<file path="src/rtl/seq_magnitude_comparator.sv">
// seq_magnitude_comparator: multi-cycle MSB-first digit-serial magnitude compare with start/busy/done handshake
module seq_magnitude_comparator #(
  parameter int WIDTH = 8,
  parameter int DIGIT = 2,
  localparam int NDIG = WIDTH / DIGIT,
  localparam int CW = $clog2(NDIG + 1)
) (
  input  logic             clk,
  input  logic             rst_n,
  input  logic             start,
  input  logic             signed_mode,
  input  logic [WIDTH-1:0] a,
  input  logic [WIDTH-1:0] b,
  output logic             busy,
  output logic             done,
  output logic             a_gt_b,
  output logic             a_lt_b,
  output logic             a_eq_b,
  output logic [CW-1:0]    scan_count
);
  localparam int IW = NDIG > 1 ? $clog2(NDIG) : 1;
  typedef enum logic [1:0] {S_IDLE, S_SCAN, S_DONE} state_t;
  state_t state, state_d;
  logic [IW-1:0] idx, idx_d;
  logic [WIDTH-1:0] a_r, b_r, a_d, b_d;
  logic gt_d, lt_d, eq_d;
  logic [CW-1:0] cnt_d;
  logic [DIGIT-1:0] da, db;
  logic load;
  assign busy = state == S_SCAN;
  assign done = state == S_DONE;
  assign da = a_r[idx*DIGIT +: DIGIT];
  assign db = b_r[idx*DIGIT +: DIGIT];
  assign load = start && state != S_SCAN;
  // Signed operands are stored in offset binary so the scan itself is always unsigned
  always_comb begin
    state_d = state;
    idx_d = idx;
    a_d = a_r;
    b_d = b_r;
    gt_d = a_gt_b;
    lt_d = a_lt_b;
    eq_d = a_eq_b;
    cnt_d = scan_count;
    if (load) begin
      a_d = {a[WIDTH-1] ^ signed_mode, a[WIDTH-2:0]};
      b_d = {b[WIDTH-1] ^ signed_mode, b[WIDTH-2:0]};
      idx_d = IW'(NDIG - 1);
      state_d = S_SCAN;
    end else if (state == S_SCAN) begin
      if (da != db || idx == '0) begin
        gt_d = da > db;
        lt_d = da < db;
        eq_d = da == db;
        cnt_d = CW'(NDIG) - CW'(idx);
        state_d = S_DONE;
      end else begin
        idx_d = idx - IW'(1);
      end
    end else if (state == S_DONE) begin
      state_d = S_IDLE;
    end
  end
  always_ff @(posedge clk or negedge rst_n) begin
    if (!rst_n) begin
      state <= S_IDLE;
      idx <= '0;
      a_r <= '0;
      b_r <= '0;
      a_gt_b <= 1'b0;
      a_lt_b <= 1'b0;
      a_eq_b <= 1'b0;
      scan_count <= '0;
    end else begin
      state <= state_d;
      idx <= idx_d;
      a_r <= a_d;
      b_r <= b_d;
      a_gt_b <= gt_d;
      a_lt_b <= lt_d;
      a_eq_b <= eq_d;
      scan_count <= cnt_d;
    end
  end
endmodule

</file>
<file path="config.mk">
export PLATFORM = asap7
export DESIGN_NAME = seq_magnitude_comparator
export DESIGN_NICKNAME = d
export VERILOG_FILES = /design/src/rtl/seq_magnitude_comparator.sv
export SDC_FILE = /design/constraint.sdc
export NUM_CORES = 1
export LEC_CHECK = 0
export ABC_AREA = 1
export BUFFER_PORTS_ARGS = -buffer_cell BUFx2_ASAP7_75t_R
export CORE_ASPECT_RATIO = 1.75
export CORE_MARGIN = 1
export CORE_UTILIZATION = 45
export CORNER = BC
export CTS_BUF_LIST = BUFx16f_ASAP7_75t_R
export DETAILED_ROUTE_END_ITERATION = 10
export PLACE_DENSITY = 0.7
export SLEW_MARGIN = 20
export SYNTH_ARGS = -nofsm -noshare
export SYNTH_HDL_FRONTEND = slang
export SYNTH_SLANG_ARGS = --single-unit
</file>
<file path="constraint.sdc">
# times in ps, capacitances in fF
create_clock -name clk -period 230 [get_ports clk]
set_clock_uncertainty 20 [all_clocks]
set_input_delay 69 -clock clk [delete_from_list [all_inputs] [get_ports clk]]
set_output_delay 69 -clock clk [all_outputs]
set_load 2 [all_outputs]
</file>
==> results of run 1 <==
[metal layers]
| metal | routed length, um | track usage | up-vias |
|---|---|---|---|
| M7 | 0 | 0 | - |
| M6 | 0 | 0 | 0 |
| M5 | 15 | 0.0246 | 0 |
| M4 | 23 | 0.0182 | 17 |
| M3 | 208 | 0.129 | 51 |
| M2 | 111 | 0.0994 | 750 |
| M1 | - | - | 560 |
[critical path, stage by stage, from the launching register on]
cell	delay, ps
DFFASRHQNx1	42
BUFx3	20
BUFx6f	15
AOI21x1	10
NAND2x1	8
NAND2x1	18
XOR2x2	30
OAI21x1	17
NAND2x2	18
NAND2x1	10
OAI21x1	6
[cell type report]
class	instances	area (sq um)	area share
clock buffer	3	0.962	0.0339
inverter	15	0.685	0.0242
multi-input combinational	99	10.2	0.361
sequential	26	9.86	0.348
tap	66	1.92	0.0679
tie	26	1.14	0.0401
timing repair buffer	41	3.48	0.123
timing repair inverter	1	0.0583	0.00206
[registers in the layout, summed over array words and instances, names as in the netlist]
signal and flops:
a_eq_b 1, a_r 8, idx 2, state 2
scan_count 3, b_r 8, a_lt_b 1, a_gt_b 1
[metrics by stage]
step	util	TNS (ps)
after detailed placement	0.572	-0.589
after global routing	0.620	-15.2
final	0.620	-1.00
after CTS	0.596	0
after floorplan	-	0
after global placement	0.572	0
[cell families after synthesis]
family | Yosys count | synth area share
AO/OA/AOI/OAI | 40 | 0.191
XOR/XNOR | 7 | 0.0544
buffers and inverters | 20 | 0.0538
flip-flops | 26 | 0.466
other | 1 | 0.00207
AND/OR/NAND/NOR | 52 | 0.233
[cells in the mapped netlist]
cell / number
BUFx6f: 1
NAND3x1: 1
NOR2x2: 1
NOR2x1: 29
NAND2x2: 3
OAI21x1: 9
INVx1: 14
DFFASRHQNx1: 26
NAND2x1: 14
AND2x2: 2
AO21x1: 22
XOR2x2: 4
NOR3x1: 1
BUFx2: 3
BUFx3: 1
AOI21x1: 7
XNOR2x1: 2
INVx3: 1
XNOR2x2: 1
TIEHIx1: 1
OAI22x1: 1
AND3x1: 1
OA21x2: 1
[path summary, 6_finish.rpt]
path | startpoint | endpoint | cells after the start
max in group asynchronous | rst_n | b_r[1] | 1
max | idx[0] | a_lt_b | 10
min | a_lt_b | a_lt_b | 1
min reg2reg | a_lt_b | a_lt_b | 1
max reg2reg | idx[0] | a_lt_b | 10
min in group asynchronous | rst_n | state[0] | 1
[what timing repair did]
item,in CTS,in global routing
endpoints found under the setup margin,1,4
pin swaps,0,10
gates cloned,0,2
resized for setup,0,3
setup buffers,2,8
==> run_results.csv, run 1 <==
group,metric,value,unit
yosys,yosysSeqAreaShare,0.466,
timing,clock.fmax,4330,MHz
place,placed_cell_area,26.1,sq um
layout,fillers,263,
floorplanning,die_area,79.5,sq um
yosys,ys_ff_latch,26,
yosys,synth_cells,146,
timing,hold_ws,18.7,ps
floorplanning,io_pins,28,
yosys,ys_types,23,
timing,max_slew_margin,0.743,
yosys,synth_largest_area_cell,"DFFASRHQNx1",
timing,slew_violations,0,
route,dr.first_iter.drc_count,14,
global_routing,grt_pass1_wl,582,um
route,drtPass1Iterations,2,
place,place.gp.congestion,0.484,
route,routedWlPerCell,1.30,um
floorplanning,row_count,33,
clock_tree,cts_tree,"built",
place,placedCellCount,262,
yosys,synth_top_area_frac,0.466,
yosys,synth-warning-count,1,
global_routing,track_usage,0.0564,
floorplanning,die_w,7.18,um
layout,diodes,0,
route,wirelength,360,um
clock_tree,numCtsBuffers,3,
layout,postLayoutCellArea,28.4,sq um
floorplanning,die_y,11.1,um
place,portBuffers,27,
clock_tree,hold_buffers,0,
clock_tree,cts_htree_levels,1,
timing,worst_slack,-0.828,ps
min_path,hold_path.class,"reg2reg",
yosys,synth_area,21.2,sq um
setup_path,crit_type,"reg2reg",
layout,stdcell_count,277,
global_routing,grt_max_degree,34,
run_status,violations,"setup timing",
yosys,synth.avg_cell_area,0.145,sq um
clock_tree,clkSinkCount,26,
setup_path,worst-endpoint-required,224,ps
job,drv_cap,0,
floorplanning,start_util,0.463,
run_status,status,"complete, but fails checks",
layout,layout_commonest_cell,"NOR2x1",
route,vias,1378,
timing,period_minus_slack,231,ps
route,drc,0,
layout,layout-drive-gt1-share,0.280,
timing,setup-violations-final,2,
route,via_per_inst,4.97,
layout,nets,233,
timing,rsz0062_at_grt,"yes",
setup_path,critPathLaunchType,"flop",
global_routing,grt_pass1_vias,1432,
clock_tree,clk_path_buf_depth,2,
setup_path,critPathMaxFanout,5,
timing,hold_viol,0,
clock_tree,cts.clk_slew.worst_paths,9,ps
place,pre_cts_ws,-0.589,ps
setup_path,rrSetupSlack,-0.8,ps
timing,tightest_slew,82.3,ps
setup_path,worstPathArrival,225,ps
yosys,ys_top_cells_by_area,"DFFASRHQNx1 (47%), NOR2x1 (12%), AO21x1 (9.1%)",
clock_tree,clock_latency,29,ps
clock_tree,cts-root-buf,"BUFx16f",
setup_path,endpoint_kind,"flop",
floorplanning,core_area,45.7,sq um
layout,mostFrequentLayoutCells,"NOR2x1 (29), BUFx2 (27), DFFASRHQNx1 (26), TIEHIx1 (26), AO21x1 (22)",
timing,finalCritPeriodShare,1.00,
route,detail-route-antenna-nets,0,
place,dp.final_hpwl,270,um
global_routing,grt_overflow_total,0,
layout,areaGrowthSynthToFinish,34.0,%
Power of run 1 is left out: the tool's default activity adds up to more than one toggle a clock period on the data nets, which glitch-free logic cannot reach.
==> run 2: changes to the inputs <==
--- a/config.mk
+++ b/config.mk
@@ -14,6 +14,7 @@
 export CTS_BUF_LIST = BUFx16f_ASAP7_75t_R
 export DETAILED_ROUTE_END_ITERATION = 10
 export PLACE_DENSITY = 0.7
+export REMOVE_ABC_BUFFERS = 1
 export SLEW_MARGIN = 20
 export SYNTH_ARGS = -nofsm -noshare
 export SYNTH_HDL_FRONTEND = slang
==> run 2 against run 1 <==
Against the previous run:
- via count fell by 2.0%
- hold slack got worse by 0.60 ps
- the flow now finishes without violations
- register-to-register slack improved by 7 ps
- critical path type unchanged
- die area did not move
- highest routed layer unchanged
- count of clock-buffer cells in the layout did not move
==> run_results.csv, run 2 (synthesized netlist as in run 1, its figures left out) <==
group,metric,value,unit
run_status,status,"completed",
global_routing,grt_pass1_vias,1465,
layout,diodes,0,
clock_tree,cts_tree,"built",
layout,nets,224,
clock_tree,hold_buffers,0,
setup_path,endpoint_kind,"flop",
global_routing,track_usage,0.0570,
clock_tree,cts_htree_levels,1,
timing,clock.fmax,4460,MHz
route,routed.top_layer,"M5",
setup_path,crit_start,"idx[0]",
min_path,hold_path.class,"reg2reg",
setup_path,slowest_stage,"DFFASRHQNx1",
route,wl_m4,19,um
setup_path,cpMostUsedCell,"OAI21x1",
timing,max_slew_margin,0.741,
setup_path,critPathLaunchType,"flop",
route,vias,1350,
timing,period_minus_slack,224,ps
setup_path,crit_type,"reg2reg",
route,wl_m3,185,um
timing,hold_viol,0,
setup_path,worstPathArrival,218,ps
floorplanning,die_w,7.18,um
layout,layout_commonest_cell,"NOR2x1",
route,drtPass1Iterations,2,
layout,largest_registers,"a_r (8), b_r (8), scan_count (3)",
setup_path,worstSetupEndpoint,"a_lt_b",
timing,setup-violations-final,0,
timing,rsz0062_at_grt,"yes",
route,drc,0,
setup_path,rrSetupSlack,6,ps
layout,mostFrequentLayoutCells,"NOR2x1 (29), BUFx2 (27), DFFASRHQNx1 (26), TIEHIx1 (26), AO21x1 (22)",
setup_path,rr_startpoint,"idx[0]",
floorplanning,die_area,79.5,sq um
route,wirelength,328,um
place,portBuffers,27,
place,place.gp.congestion,0.491,
floorplanning,core_area,45.7,sq um
clock_tree,cts.clk_slew.worst_paths,9,ps
clock_tree,cts-root-buf,"BUFx16f",
place,dp.final_hpwl,265,um
timing,finalCritPeriodShare,0.974,
setup_path,reg2regPathDepth,9,
setup_path,r2r_end,"a_lt_b",
floorplanning,io_pins,28,
global_routing,grt_pass1_wl,595,um
route,wl_m2,107,um
setup_path,worst-endpoint-required,224,ps
timing,slew_violations,0,
clock_tree,cts_resized,0,
floorplanning,start_util,0.463,
layout,postLayoutCellArea,27.4,sq um
place,placed_cell_area,26.2,sq um
global_routing,grt_overflow_total,0,
layout,areaGrowthSynthToFinish,29.3,%
layout,layout-drive-gt1-share,0.243,
clock_tree,clock_latency,29,ps
route,detail-route-antenna-nets,0,
layout,fillers,262,
clock_tree,cts_setup_buffers,0,
route,dr.first_iter.drc_count,19,
route,via_per_inst,5.04,
clock_tree,numCtsBuffers,3,
global_routing,grt_max_degree,34,
clock_tree,clkSinkCount,26,
route,routedWlPerCell,1.22,um
timing,tightest_slew,82.9,ps
floorplanning,row_count,33,
setup_path,path_cells,"BUFx6f -> NOR2x1 -> OAI21x1 -> NAND2x1 -> XOR2x2 -> OAI21x1 -> NAND2x2 -> NAND2x1 -> OAI21x1",
setup_path,max_stage_delay,50,ps
job,drv_cap,0,
clock_tree,clk_path_buf_depth,2,
floorplanning,die_y,11.1,um
setup_path,critPathMaxFanout,11,
[run 2: cell types whose count changed in the layout (fill, tap and decap cells not counted), sizes merged]
cell,delta
INV,-1
BUF,-8
[run 2: worst min-delay path by stage]
stage,from,end,slack (ps),depth (start not counted)
global route,a_gt_b,a_gt_b,20,1
CTS,a_gt_b,a_gt_b,18,1
finish,a_gt_b,a_gt_b,18,1
global placement,a_gt_b,a_gt_b,18,1
floorplan,a_gt_b,a_gt_b,16,1
detailed placement,a_gt_b,a_gt_b,18,1
[run 2: critical path, delay by kind of cell (launching register included)]
family,cells,cell delay (ps)
DFF,1,50
buffers and inverters,1,23
and+or+nand+nor,4,53
AOI/OAI and AO/OA,3,31
xor gates and xnor gates,1,29
[run 2: area by class of cell]
class,instances,area (sq um),area share
Timing Repair Buffer,33,2.67,0.0975
Sequential cell,26,9.86,0.360
Tie cell,26,1.14,0.0416
Inverter,15,0.685,0.0251
Clock buffer,3,0.962,0.0352
Tap cell,66,1.92,0.0704
Multi-Input combinational cell,99,10.1,0.370
[run 2: layer usage]
layer  up-vias  track usage
M3          51        0.128
M7           -            0
M2         739        0.103
M6           0            0
M1         543            -
M5           0       0.0251
M4          17       0.0182
[run 2: stage by stage]
stage                     std cells  utilization  hold WS [ps]  worst slack [ps]  setup TNS, ps
after global routing            268        0.598          20.0             -1.31          -3.56
after global placement          263        0.574          17.8              9.80              0
after detailed placement        263        0.574          18.1              6.97              0
final                           268        0.598          18.1              5.98              0
after CTS                       266        0.595          18.3              5.50              0
after floorplan                 166            -          16.3             -28.7           -190
Power of run 2 is left out for the same reason.
==> run 3: changes to the inputs <==
--- a/config.mk
+++ b/config.mk
@@ -13,6 +13,7 @@
 export CORNER = BC
 export CTS_BUF_LIST = BUFx16f_ASAP7_75t_R
 export DETAILED_ROUTE_END_ITERATION = 10
+export MAX_ROUTING_LAYER = M5
 export PLACE_DENSITY = 0.7
 export REMOVE_ABC_BUFFERS = 1
 export SLEW_MARGIN = 20
==> run 3 against run 2 <==
Against the previous run:
- hold slack barely moved
- fmax barely moved
- setup slack barely moved
- utilization did not move
- first-iteration DRC count fell by 26%
- die area did not move
- non-clock buffer count did not move
- final cell count did not move
- sequential share of layout area did not move
- cell area did not move
- critical path depth did not move
==> run_results.csv, run 3 (synthesized netlist as in run 1, its figures left out) <==
group,metric,value,unit
run_status,status,"completed",
route,via_per_inst,4.97,
job,drv_cap,0,
place,place.gp.congestion,0.494,
timing,period_minus_slack,224,ps
floorplanning,io_pins,28,
clock_tree,cts_setup_buffers,0,
setup_path,critPathMaxFanout,11,
setup_path,critPathLaunchType,"flop",
place,portBuffers,27,
global_routing,grt_pass1_wl,599,um
timing,rsz0062_at_grt,"yes",
route,detail-route-antenna-nets,0,
layout,layout_commonest_cell,"NOR2x1",
layout,fillers,262,
timing,clock.fmax,4460,MHz
clock_tree,cts-root-buf,"BUFx16f",
min_path,hold_path.class,"reg2reg",
layout,regArea,9.86,sq um
floorplanning,start_util,0.463,
route,vias,1333,
timing,max_slew_margin,0.740,
route,drc,0,
route,dr.first_iter.drc_count,14,
clock_tree,hold_buffers,0,
clock_tree,cts_tree,"built",
route,routedWlPerCell,1.22,um
route,drtPass1Iterations,2,
setup_path,endpoint_kind,"flop",
route,wirelength,326,um
clock_tree,numCtsBuffers,3,
clock_tree,cts_htree_levels,1,
global_routing,grt_max_degree,34,
floorplanning,die_area,79.5,sq um
clock_tree,clkSinkCount,26,
place,dp.final_hpwl,265,um
floorplanning,row_count,33,
floorplanning,die_w,7.18,um
layout,diodes,0,
setup_path,crit_type,"reg2reg",
layout,multi_input_area,10.1,sq um
layout,mostFrequentLayoutCells,"NOR2x1 (29), BUFx2 (27), DFFASRHQNx1 (26), TIEHIx1 (26), AO21x1 (22)",
timing,hold_ws,18.1,ps
floorplanning,core_area,45.7,sq um
global_routing,grt_pass1_vias,1448,
timing,tightest_slew,83.2,ps
setup_path,worstPathArrival,218,ps
layout,largest_registers,"a_r (8), b_r (8), scan_count (3)",
clock_tree,cts.clk_slew.worst_paths,9,ps
global_routing,grt_overflow_total,0,
clock_tree,clk_path_buf_depth,2,
layout,layout-drive-gt1-share,0.243,
setup_path,worst-endpoint-required,224,ps
layout,nets,224,
timing,slew_violations,0,
clock_tree,clock_latency,29,ps
global_routing,track_usage,0.0741,
clock_tree,cts_resized,0,
layout,areaGrowthSynthToFinish,29.3,%
timing,setup-violations-final,0,
timing,finalCritPeriodShare,0.974,
floorplanning,die_y,11.1,um
timing,hold_viol,0,
run 3: per-stage QoR:
| step | setup WS [ps] | util | std cells | instance area, sq um | setup TNS [ps] |
|---|---|---|---|---|---|
| finish | 5.94 | 0.598 | 268 | 27.4 | 0 |
| global route | -1.19 | 0.598 | 268 | 27.4 | -3.28 |
| CTS | 5.43 | 0.595 | 266 | 27.2 | 0 |
| detailed placement | 6.90 | 0.574 | 263 | 26.2 | 0 |
| global placement | 9.73 | 0.574 | 263 | 26.2 | 0 |
| floorplan | -28.7 | - | 166 | 21.8 | -190 |
run 3: layer usage:
layer / global-route usage / vias up / wire length, um
M3: 0.130 / 47 / 186
M7: - / - / 0
M5: 0.0221 / 0 / 13
M4: 0.0144 / 17 / 16
M2: 0.107 / 726 / 110
M6: - / 0 / 0
M1: - / 543 / -
run 3: path summary, 6_finish.rpt:
path,start,end,slack [ps],cells after the start
min reg2reg,a_gt_b,a_gt_b,18,1
max in group asynchronous,rst_n,b_r[6],141,1
min in group asynchronous,rst_n,state[0],31,1
min,a_gt_b,a_gt_b,18,1
max,idx[0],a_lt_b,6,9
max reg2reg,idx[0],a_lt_b,6,9
run 3: area by class of cell:
cell class | instances | area share
tie | 26 | 0.0416
multi-input combinational | 99 | 0.370
clock buffer | 3 | 0.0352
tap | 66 | 0.0704
timing repair buffer | 33 | 0.0975
inverter | 15 | 0.0251
sequential | 26 | 0.360
run 3: worst max-delay path, stage by stage, from the launching register on:
cell and delay (ps):
DFFASRHQNx1 50, BUFx6f 23, NOR2x1 11, OAI21x1 10, NAND2x1 16, XOR2x2 29, OAI21x1 15, NAND2x2 16
NAND2x1 10, OAI21x1 6
Power of run 3 is left out for the same reason.
